`src/rtl/detect_run_logger_if.sv`:
```
// Read-side port bundle for detect_run_logger.
// The slave modport is the logger itself. The master modport is the consumer that drains the FIFO.
interface detect_run_logger_if #(
  parameter int CNT_W = 8
);
  logic             RD_EN;
  logic             RD_VALID;
  logic [CNT_W-1:0] RD_DATA;
  logic             FULL;

  modport master (
    output RD_EN,
    input  RD_VALID,
    input  RD_DATA,
    input  FULL
  );

  modport slave (
    input  RD_EN,
    output RD_VALID,
    output RD_DATA,
    output FULL
  );
endinterface

```
`src/rtl/detect_run_logger.sv`:
```
// detect_run_logger
//
// Watches the sequence-detector level Y_IN and counts run starts in EVT_CNT.
// It measures the length of each high run and queues the finished lengths in
// a first-word-fall-through FIFO. The FIFO is drained through the rd interface.
// OVERFLOW is sticky. It sets when a finished run is dropped because the FIFO is full.
//
// Build option: define DRL_SATURATE_EN to make the run counter saturate at
// 2^CNT_W-1. When it is undefined, the counter wraps modulo 2^CNT_W.
//
// state  | meaning
// -------+---------------------------------------------
// S_IDLE | Y_IN low, waiting for a run to start
// S_RUN  | run in progress, run_cnt_q = edges seen high
module detect_run_logger #(
  parameter int CNT_W = 8,
  parameter int DEPTH = 4,
  parameter int EVT_W = 16
) (
  input  logic                CLK,
  input  logic                RST,
  input  logic                Y_IN,
  detect_run_logger_if.slave  rd,
  output logic [EVT_W-1:0]    EVT_CNT,
  output logic                OVERFLOW
);

  localparam int AW = $clog2(DEPTH);

  typedef enum logic {
    S_IDLE = 1'b0,
    S_RUN  = 1'b1
  } state_t;

  state_t           state_q;
  logic [CNT_W-1:0] run_cnt_q;
  logic [CNT_W-1:0] run_cnt_d;
  logic [EVT_W-1:0] evt_cnt_q;
  logic             overflow_q;
  logic             overflow_d;

  logic [AW:0]      wr_ptr_q, wr_ptr_d;
  logic [AW:0]      rd_ptr_q, rd_ptr_d;
  logic [CNT_W-1:0] mem_q [DEPTH];

  logic             empty;
  logic             full;
  logic             push_req;
  logic             push_ok;
  logic             pop_ok;

  // Choose between the saturating and the wrapping increment of the run counter.
`ifdef DRL_SATURATE_EN
  assign run_cnt_d = (&run_cnt_q) ? run_cnt_q : run_cnt_q + CNT_W'(1);
`else
  assign run_cnt_d = run_cnt_q + CNT_W'(1);
`endif

  // Decode FIFO status from the registered pointers.
  // When the MSBs differ and the index bits match, the FIFO has wrapped and is full.
  assign empty = (wr_ptr_q == rd_ptr_q);
  assign full  = (wr_ptr_q[AW] != rd_ptr_q[AW]) &&
                 (wr_ptr_q[AW-1:0] == rd_ptr_q[AW-1:0]);

  // A run ends when Y_IN is first sampled low while in S_RUN.
  // When the FIFO is full, a pop on the same edge makes room first.
  // A pop is only honoured while an entry is visible.
  always_comb begin
    push_req   = (state_q == S_RUN) && !Y_IN;
    pop_ok     = rd.RD_EN && !empty;
    push_ok    = push_req && (!full || pop_ok);
    overflow_d = overflow_q | (push_req && full && !pop_ok);
    wr_ptr_d   = wr_ptr_q;
    rd_ptr_d   = rd_ptr_q;
    if (push_ok) wr_ptr_d = wr_ptr_q + (AW+1)'(1);
    if (pop_ok)  rd_ptr_d = rd_ptr_q + (AW+1)'(1);
  end

  // Run-tracking FSM: measure the run length and count run starts.
  always_ff @(posedge CLK) begin
    if (RST) begin
      state_q   <= S_IDLE;
      run_cnt_q <= '0;
      evt_cnt_q <= '0;
    end else begin
      case (state_q)
        S_IDLE: begin
          if (Y_IN) begin
            state_q   <= S_RUN;
            run_cnt_q <= CNT_W'(1);
            evt_cnt_q <= evt_cnt_q + EVT_W'(1);
          end
        end
        S_RUN: begin
          if (Y_IN) begin
            run_cnt_q <= run_cnt_d;
          end else begin
            state_q <= S_IDLE;
          end
        end
        default: state_q <= S_IDLE;
      endcase
    end
  end

  // Update the FIFO pointers and the sticky overflow flag.
  always_ff @(posedge CLK) begin
    if (RST) begin
      wr_ptr_q   <= '0;
      rd_ptr_q   <= '0;
      overflow_q <= 1'b0;
    end else begin
      wr_ptr_q   <= wr_ptr_d;
      rd_ptr_q   <= rd_ptr_d;
      overflow_q <= overflow_d;
    end
  end

  // Write storage. Its contents only matter behind valid pointers, so it has no reset.
  always_ff @(posedge CLK) begin
    if (!RST && push_ok) begin
      mem_q[wr_ptr_q[AW-1:0]] <= run_cnt_q;
    end
  end

  assign rd.RD_VALID = !empty;
  assign rd.RD_DATA  = empty ? '0 : mem_q[rd_ptr_q[AW-1:0]];
  assign rd.FULL     = full;
  assign EVT_CNT     = evt_cnt_q;
  assign OVERFLOW    = overflow_q;

endmodule
```
`src/flat_wrapper.sv`:
```
// flat-port wrapper written by rule: the top's interface ports become plain ports
module detect_run_logger_flat 
#(
  parameter int CNT_W = 8,
  parameter int DEPTH = 4,
  parameter int EVT_W = 16
)
  (CLK, RST, Y_IN, EVT_CNT, OVERFLOW, rd_RD_EN, rd_RD_VALID, rd_RD_DATA, rd_FULL);
  detect_run_logger_if #(.CNT_W(CNT_W)) rd_i ();
  input  logic CLK;
  input  logic RST;
  input  logic Y_IN;
  output logic [EVT_W-1:0] EVT_CNT;
  output logic OVERFLOW;
  input wire logic [$bits(rd_i.RD_EN)-1:0] rd_RD_EN;
  output wire logic [$bits(rd_i.RD_VALID)-1:0] rd_RD_VALID;
  output wire logic [$bits(rd_i.RD_DATA)-1:0] rd_RD_DATA;
  output wire logic [$bits(rd_i.FULL)-1:0] rd_FULL;
  assign rd_i.RD_EN = rd_RD_EN;
  assign rd_RD_VALID = rd_i.RD_VALID;
  assign rd_RD_DATA = rd_i.RD_DATA;
  assign rd_FULL = rd_i.FULL;
  detect_run_logger #(.CNT_W(CNT_W), .DEPTH(DEPTH), .EVT_W(EVT_W)) u_core (.CLK(CLK), .RST(RST), .Y_IN(Y_IN), .rd(rd_i), .EVT_CNT(EVT_CNT), .OVERFLOW(OVERFLOW));
endmodule
```
`config.mk`:
```
export PLATFORM = ihp-sg13g2
export DESIGN_NAME = detect_run_logger_flat
export DESIGN_NICKNAME = d
export VERILOG_FILES = /design/src/rtl/detect_run_logger_if.sv /design/src/rtl/detect_run_logger.sv /design/src/flat_wrapper.sv
export SDC_FILE = /design/constraint.sdc
export NUM_CORES = 1
export LEC_CHECK = 0
export BUFFER_PORTS_ARGS = -buffer_cell sg13g2_buf_2
export CAP_MARGIN = 0
export CORE_ASPECT_RATIO = 1.75
export CORE_MARGIN = 17
export CORE_UTILIZATION = 51
export CTS_BUF_LIST = sg13g2_buf_4 sg13g2_buf_8
export CTS_CLUSTER_SIZE = 8
export DETAILED_ROUTE_END_ITERATION = 6
export GPL_ROUTABILITY_DRIVEN = 0
export GPL_TIMING_DRIVEN = 1
export PLACE_DENSITY = 0.7
export SYNTH_ARGS = -nofsm -noshare
export SYNTH_HDL_FRONTEND = slang
export SYNTH_SLANG_ARGS = --single-unit
```
`constraint.sdc`:
```
create_clock -name CLK -period 1.1 [get_ports CLK]
set_input_delay 0.11 -clock CLK [delete_from_list [all_inputs] [get_ports CLK]]
set_output_delay 0.11 -clock CLK [all_outputs]
set_load 0.03 [all_outputs]
```
## Word-level counts from Yosys, hierarchy flattened

Memories as Yosys holds them, arrays and structs flattened. A register that Yosys moved wholly into a read port is not among the register bits.
Cells that the tools add are included.

| word-level totals | value |
|---|---|
| bits in registers | 32 |
| RAM bits | 32 |
| output and inout bits | 27 |
| word-level logic and storage cells | 42 |
| memories | 1 |

| cells by class | value |
|---|---|
| add/subtract/negate cells | 4 |
| equal/unequal tests | 5 |
| muxes and demuxes | 9 |
| bitwise gates (word level) | 2 |
| reduce and logical (&&, ||, !) cells | 15 |

Memory list:

| name | words | width | read ports | clocked after Yosys merged registers in | write ports | line | source |
|---|---|---|---|---|---|---|---|
| u_core.mem_q | 4 | 8 | 1 | 1 | 1 | detect_run_logger.sv:44 | `logic [CNT_W-1:0] mem_q [DEPTH];` |

Operators with widths:

| operator | number |
|---|---|
| two-way mux 8 bit | 3 |
| adder 16 x 1 -> 16 bit, second input constant | 1 |
| case mux 8 bit (2 select lines) | 1 |
| adder 8 x 1 -> 8 bit, second input constant | 1 |
| logical AND 1 bit | 7 |
| adder 3 x 1 -> 3 bit, second input constant | 2 |
| logical NOT 1 bit | 5 |
| two-way mux 2 bit | 2 |
| != test 2 bit, second input constant | 2 |
| AND reduction 2 bit | 2 |
| equality test 3 bit | 1 |
| two-way mux 1 bit | 3 |
| equality test 2 bit | 1 |
| logical OR 1 bit | 1 |
| != test 1 bit | 1 |
| inverter 1 bit | 1 |
| OR 1 bit | 1 |

## Depth between registers and ports, before layout

Gate-level depths: netlist (run 1).

| depth | value |
|---|---|
| word-level depth | 8 |
| depth in mapped cells | 6 |

## Worst setup path before layout (run 1)

No wires, ideal clock.

| timing path | value |
|---|---|
| kind | register to register |
| start | register u_core.evt_cnt_q[4], in the netlist u_core.EVT_CNT[4] |
| end | register u_core.evt_cnt_q[12], in the netlist u_core.EVT_CNT[12] |
| library setup time | 0.126 ns |
| arrival time | 0.946 ns |
| data required time | 0.974 ns |
| setup slack | 0.028 ns |
| cell stages (with the launch flop) | 6 |
| buffers on the path | 1 |
| path through | dfrbpq_1 > and4_1 > nand4_1 > buf_4 > or3_1 > a21oi_1 |

| between the ends | value |
|---|---|
| longest elaborated chain between the ends | 1 |

Ends and longest elaborated chain:

| what | line | source |
|---|---|---|
| start: declaration | detect_run_logger.sv:38 | `logic [EVT_W-1:0] evt_cnt_q;` |
| start signal: assignment | detect_run_logger.sv:91 | `evt_cnt_q <= evt_cnt_q + EVT_W'(1);` |
| adder 16 x 1 -> 16 bit | detect_run_logger.sv:91 |  |

Every way passes these cells.
A chain may end at the register's enable or synchronous reset.

## Final worst setup path (run 1)

| timing path | value |
|---|---|
| start | register u_core.wr_ptr_q[1] |
| end | output port rd_RD_DATA[6] |

| between the ends | value |
|---|---|
| longest elaborated chain between the ends | 2 |

Ends and longest elaborated chain:

| what | line | source |
|---|---|---|
| start: declaration | detect_run_logger.sv:42 | `logic [AW:0] wr_ptr_q, wr_ptr_d;` |
| start signal: assignment | detect_run_logger.sv:113 | `wr_ptr_q <= wr_ptr_d;` |
| equality test 3 bit | detect_run_logger.sv:61 | `assign empty = (wr_ptr_q == rd_ptr_q);` |
| two-way mux 8 bit | detect_run_logger.sv:127 | `assign rd.RD_DATA = empty ? '0 : mem_q[rd_ptr_q[AW-1:0]];` |
| end: declaration | flat_wrapper.sv:17 | `output wire logic [$bits(rd_i.RD_DATA)-1:0] rd_RD_DATA;` |

Every way passes these cells.

==> results of run 1 <==
area by class of cell:
type	instances	area [µm²]
clock buffers	17	392
fillers	521	3220
flip-flops and latches	66	3250
clock inverters	14	76.2
multi-input cells	178	2370
repair buffers	89	1080
tie cells	66	479
inverters	7	38.1
registers in the layout (all words and copies together), names as in the netlist, named ones only:
| name | cells |
|---|---|
| u_core.wr_ptr_q | 3 |
| u_core.state_q | 1 |
| u_core.run_cnt_q | 8 |
| u_core.rd_ptr_q | 3 |
| u_core.OVERFLOW | 1 |
| u_core.EVT_CNT | 16 |
| u_core.mem_q | 32 |
cell usage after synthesis (5+ instances only):
cell type,count
nor2_1,23
xnor2_1,6
buf_1,6
mux2_1,39
nand2_1,9
inv_1,7
nor2b_1,7
a21oi_1,8
and2_1,15
xor2_1,12
and4_1,6
dfrbpq_1,66
buf_4,5
or3_1,5
mux4_1,8
o21ai_1,9
nand3_1,9
nand4_1,10
worst register-to-register path: stages (launching register included):
cell	delay, ns
dfrbpq_2	0.19
xnor2_1	0.11
buf_1	0.10
nand4_1	0.05
buf_2	0.11
nand4_1	0.17
buf_8	0.14
mux2_1	0.13
power by group:
group | switching (W) | total (W) | internal, W
Clock | 0.000709 | 0.00184 | 0.00113
Sequential | 0.0000173 | 0.00332 | 0.00330
Combinational | 0.000154 | 0.000355 | 0.000201
per-stage QoR:
stage	worst slack (ns)	setup TNS, ns	hold slack (ns)	instance area [µm²]	total power (W)
after floorplan	0.0276	0	0.252	6270	0.00355
after global placement	0.0283	0	0.282	6720	0.00361
after detailed placement	-0.0330	-0.0392	0.283	6720	0.00361
after CTS	-0.124	-1.04	0.0584	7380	0.00547
after global routing	-0.222	-3.82	0.0496	7680	0.00569
final	-0.128	-1.21	0.0717	7680	0.00552
metal layers:
| metal | vias to the layer above | GRT usage (%) | share of wire (%) |
|---|---|---|---|
| Metal3 | 51 | 9.15 | 36 |
| Metal4 | 0 | 0.272 | 4.1 |
| Metal5 | - | 0 | 0 |
| Metal1 | 1260 | - | - |
| Metal2 | 990 | 19.0 | 60 |
timing repair:
| action | CTS | global route |
|---|---|---|
| setup buffers | 10 | 13 |
| hold endpoints to repair | 3 | 0 |
| hold buffers | 2 | 0 |
| setup endpoints to repair | 11 | 56 |
| pin swaps | 8 | 16 |
| gates resized for setup | 19 | 29 |
logic make-up after synthesis:
logic type | share of synthesized area (%)
multiplexers | 17.5
other | 0.125
flip-flops | 55.7
buffers and inverters | 3.69
AND/OR/NAND/NOR | 15.8
AO/OA/AOI/OAI | 2.66
XOR/XNOR | 4.50
worst max-delay path by stage:
| stage | from | end | slack, ns | depth (start not counted) |
|---|---|---|---|---|
| 6_report | u_core.wr_ptr_q[1] | rd_RD_DATA[6] | -0.13 | 6 |
| 5_1_grt | u_core.rd_ptr_q[2] | rd_RD_DATA[6] | -0.22 | 6 |
| 4_1_cts | u_core.rd_ptr_q[1] | rd_RD_DATA[2] | -0.12 | 5 |
| 3_5_place_dp | u_core.EVT_CNT[4] | u_core.EVT_CNT[12] | -0.03 | 6 |
| 3_3_place_gp | u_core.EVT_CNT[4] | u_core.EVT_CNT[11] | 0.03 | 6 |
| 2_1_floorplan | u_core.EVT_CNT[4] | u_core.EVT_CNT[12] | 0.03 | 5 |
==> results.py, run 1 <==
metrics = {
    "finish": {
        "fin_util_pct": 70.4,
        "drive_above_1_share_pct": 19.0,
        "layout_commonest_cell": "tiehi",
        "stdcell_count": 437,
        "num-nets-final": 429,
        "diodes": 0,
        "mostFrequentLayoutCells": "tiehi (66), dfrbpq_1 (58), mux2_1 (39)",
        "synthToLayoutAreaGrowth_pct": 32.5,
    },
    "die": {
        "n_tap_cell": 0,
        "dieArea_um2": 20100,
        "start_util_pct": 53.2,
        "core_area_um2": 10900,
        "die-width_um": 115,
        "io_pins": 31,
        "num_rows": 36,
        "die_height_um": 175,
    },
    "sta": {
        "slew_headroom_pct": 89.3,
        "period_needed_ns": 1.23,
        "setup_viol": 28,
        "drv_fanout": 1,
        "hold_violations": 0,
        "tightest_slew_ns": 0.268,
        "drv_slew": 0,
        "post-route-worst-setup-slack_ns": -0.128,
        "rsz0062_at_grt": "true",
        "finClkSkew_ns": 0.00517,
        "max_freq_ghz": 0.815,
        "finalCritPeriodShare_pct": 112,
    },
    "outcome": {
        "status": "finished with violations",
        "violations": "max-fanout violations, negative setup slack",
    },
    "critical_path": {
        "cp.required_ns": 0.99,
        "critPathMaxFanout": 2,
        "cp_cell_sequence": "xnor2_1, nand3b_1, buf_4, buf_2, and2_1, buf_8",
        "r2r_slack_ns": -0.01,
        "arrival_ns": 1.12,
        "regToRegStartpoint": "u_core.wr_ptr_q[1]",
        "critPathTopFamily": "buffers and inverters",
        "rr_worst_depth": 7,
        "max_stage_delay_ns": 0.19,
        "crit_type": "reg2out",
        "r2r-end": "u_core.mem_q[1][5]",
        "cp-start-kind": "flip-flop",
        "worst_path_max_delay_cell": "dfrbpq_2",
        "end_kind": "output port",
        "crit_buf_inv": 3,
    },
    "clocking": {
        "cts_buffers": 17,
        "tritoncts": "done",
        "cts_sinks": 66,
        "cts_root_buf": "buf_4",
        "htreeDepth": 4,
        "clkLatencyLatePin_ns": 0.34,
        "cts.clk_slew.worst_paths_ns": 0.03,
        "clock_path_buffers": 2,
    },
    "min_path": {
        "hold_start": "rd_RD_EN",
        "hold_end": "u_core.rd_ptr_q[1]",
        "hp-class": "in2reg",
        "hold_depth": 3,
    },
    "drt": {
        "postRouteAntennaNets": 0,
        "dr_wl_metal3_um": 3490,
        "routed_wl_um": 9600,
        "dr.first_iter.drc_count": 86,
        "vias": 2301,
        "drt_first_pass_iters": 4,
        "wire_per_inst_um": 22.0,
        "route.metal4.wl_um": 391,
        "drc_errors": 0,
        "viasPerCell": 5.27,
        "metal2Wirelength_um": 5720,
    },
    "synth": {
        "synth_top_flop_cell": "dfrbpq_1",
        "syn_area_per_cell_um2": 21.6,
        "yosysWarnings": 1,
        "ys_seq_elements": 66,
        "yosysTopAreaCell": "dfrbpq_1",
        "synth_cell_type_count": 28,
        "synth_top_area_share_pct": 55.7,
        "synth.cell_area_um2": 5800,
        "synth_cells": 268,
        "ys_top_cells_by_area": "dfrbpq_1 (56%), mux2_1 (12%), mux4_1 (5.3%)",
        "seq_area_frac_synth_pct": 55.7,
    },
    "run": {
        "cap_viol_max_count": 0,
    },
    "grt": {
        "overflow": 0,
        "antenna_found_initial": 0,
        "grt_start_max_net_pins": 17,
        "grt_pass1_wl_um": 14700,
        "groute.usage.overall_pct": 6.88,
        "grt_pass1_vias": 2316,
    },
    "pwr": {
        "p_leak_nw": 251,
        "ir_worst_vdd_uv": 5380,
        "p_per_area_nw_per_um2": 718,
    },
    "placed_design": {
        "hpwl_um": 6670,
        "port_buffers": 30,
        "dp.cells": 384,
    },
}
Note: power is estimated with default switching activity, not from simulation.
==> run 2, diff against run 1 <==
==> constraint.sdc (replaced) <==
create_clock -name CLK -period 1.1 [get_ports CLK]
set_input_delay 0 -clock CLK [delete_from_list [all_inputs] [get_ports CLK]]
set_output_delay 0 -clock CLK [all_outputs]
set_load 0.03 [all_outputs]
==> run 2 against run 1 <==
Net effect:
- the flow still finishes with violations (max-fanout violations, negative setup slack)
- first-iteration DRC count grew 47%
- critical path depth is the same
- sequential cell count is the same
- count of clock-buffer cells in the layout is the same
- worst setup slack gained 0.0064 ns
- cell count shrank 1.4%
- die area is the same
- clock power is essentially flat
- largest power group unchanged
- highest routed layer is now Metal5
==> results.py, run 2 (same netlist as run 1, synthesis figures left out) <==
metrics = {
    "outcome": {
        "status": "finished with violations",
        "violations": "max-fanout violations, negative setup slack",
    },
    "placed_design": {
        "port_buffers": 30,
        "hpwl_um": 6650,
        "dp.cells": 383,
    },
    "critical_path": {
        "critPathMaxFanout": 7,
        "crit_buf_inv": 3,
        "arrival_ns": 1.22,
        "worst_path_max_delay_cell": "dfrbpq_2",
        "path_common_cell": "buf_4",
        "cp.required_ns": 1.10,
        "r2r-end": "u_core.mem_q[1][0]",
        "cp-start-kind": "flip-flop",
        "crit_type": "reg2out",
        "end_kind": "output port",
        "cp-startpoint": "u_core.wr_ptr_q[0]",
        "endpoint": "rd_RD_DATA[0]",
        "rr_worst_depth": 7,
        "critPathTopFamily": "buffers and inverters",
        "cp_cell_sequence": "xnor2_1, nand3b_1, buf_4, buf_8, and2_1, buf_4",
        "regToRegStartpoint": "u_core.rd_ptr_q[2]",
        "max_stage_delay_ns": 0.19,
        "r2r_slack_ns": -0.03,
        "path_depth": 6,
    },
    "clocking": {
        "cts_buffers": 17,
        "clock_path_buffers": 2,
        "clkLatencyLatePin_ns": 0.33,
        "cts_root_buf": "buf_4",
        "htreeDepth": 4,
        "tritoncts": "done",
        "cts.clk_slew.worst_paths_ns": 0.03,
        "cts_sinks": 66,
    },
    "finish": {
        "diodes": 0,
        "largest_reg_flops": 32,
        "mostFrequentLayoutCells": "tiehi (66), dfrbpq_1 (54), mux2_1 (39), buf_1 (39), buf_8 (25)",
        "drive_above_1_share_pct": 18.3,
        "num-nets-final": 423,
        "layout_commonest_cell": "tiehi",
        "synthToLayoutAreaGrowth_pct": 29.1,
        "fillCellCount": 525,
        "stdcell_count": 431,
    },
    "die": {
        "num_rows": 36,
        "io_pins": 31,
        "die-width_um": 115,
        "start_util_pct": 53.2,
        "die_height_um": 175,
        "dieArea_um2": 20100,
        "n_tap_cell": 0,
        "core_area_um2": 10900,
    },
    "drt": {
        "drc_errors": 0,
        "wire_per_inst_um": 21.1,
        "routed_wl_um": 9080,
        "drt_first_pass_iters": 6,
        "postRouteAntennaNets": 0,
        "vias": 2262,
        "viasPerCell": 5.25,
        "dr.first_iter.drc_count": 126,
    },
    "sta": {
        "finalCritPeriodShare_pct": 111,
        "hold_ws_ns": 0.238,
        "rsz0062_at_grt": "true",
        "tightest_slew_ns": 0.275,
        "drv_fanout": 1,
        "period_needed_ns": 1.22,
        "slew_headroom_pct": 89.0,
        "finClkSkew_ns": 0.00410,
        "setup_viol": 21,
        "max_freq_ghz": 0.819,
        "post-route-worst-setup-slack_ns": -0.121,
        "drv_slew": 0,
        "hold_violations": 0,
    },
    "grt": {
        "antenna_found_initial": 0,
        "grt_pass1_wl_um": 14200,
        "grt_start_max_net_pins": 17,
        "groute.usage.overall_pct": 6.54,
        "overflow": 0,
        "grt_pass1_vias": 2238,
    },
    "min_path": {
        "hold_depth": 3,
        "hp-class": "in2reg",
    },
    "run": {
        "cap_viol_max_count": 0,
    },
    "pwr": {
        "p_leak_nw": 258,
        "p_per_area_nw_per_um2": 728,
        "ir_worst_vdd_uv": 19100,
    },
}
run 2: cell count changes in the layout (fill, tap and decap cells not counted), moves of 2 or more:
cell      previous run  this run
buf_4                5        10
buf_16               2         0
buf_2               27        23
dfrbpq_1            58        54
dfrbpq_2             8        12
buf_8               32        25
run 2: cell type report:
cell class	count	area, µm²	area share, %
Clock buffer	17	392	5.23
Clock inverter	14	76.2	1.02
Inverter	7	38.1	0.509
Multi-Input combinational cell	178	2360	31.6
Sequential cell	66	3260	43.5
Tie cell	66	479	6.40
Timing Repair Buffer	83	884	11.8
run 2: worst min path at each step:
stage,start,to,slack (ns)
final,Y_IN,u_core.state_q,0.24
after global routing,Y_IN,u_core.state_q,0.23
after floorplan,RST,u_core.wr_ptr_q[1],0.14
after detailed placement,Y_IN,u_core.state_q,0.19
after CTS,Y_IN,u_core.state_q,0.23
after global placement,Y_IN,u_core.state_q,0.19
run 2: timing repair:
item | 4_1_cts | 5_1_grt
resized for setup | 19 | 19
hold endpoints to repair | 10 | 0
pin swaps | 9 | 13
setup buffers | 6 | 14
setup endpoints to repair | 45 | 50
hold buffers | 3 | 0
gates cloned | 0 | 0
run 2: worst register-to-register path, stage by stage (launching register included):
cell      delay [ns]
dfrbpq_2        0.19
xor2_1          0.13
buf_1           0.10
nand4_1         0.10
buf_4           0.12
nand4_1         0.06
buf_4           0.14
mux2_1          0.17
run 2: per-stage QoR:
step | setup slack [ns] | instance area [µm²] | utilization, % | TNS, ns | total power, W
6_report | -0.121 | 7490 | 68.6 | -0.865 | 0.00545
5_1_grt | -0.232 | 7490 | 68.6 | -4.19 | 0.00562
4_1_cts | -0.137 | 7360 | 67.5 | -1.18 | 0.00549
3_5_place_dp | -0.0830 | 6700 | 61.4 | -1.20 | 0.00361
3_3_place_gp | -0.0143 | 6700 | 61.4 | -0.103 | 0.00360
2_1_floorplan | 0.0276 | 6270 | - | 0 | 0.00355
run 2: layer usage:
metal / wire (µm) / vias up / part of all wire [%] / global-route usage [%]
Metal5: 1 / - / 0.011 / 0
Metal1: - / 1249 / - / -
Metal3: 3190 / 49 / 35 / 8.30
Metal4: 251 / 4 / 2.8 / 0.0226
Metal2: 5640 / 960 / 62 / 18.8
run 2: power breakdown:
part | switching [W] | internal [W] | total, W
Combinational | 0.000145 | 0.000156 | 0.000301
Sequential | 0.0000161 | 0.00330 | 0.00332
Clock | 0.000698 | 0.00113 | 0.00183
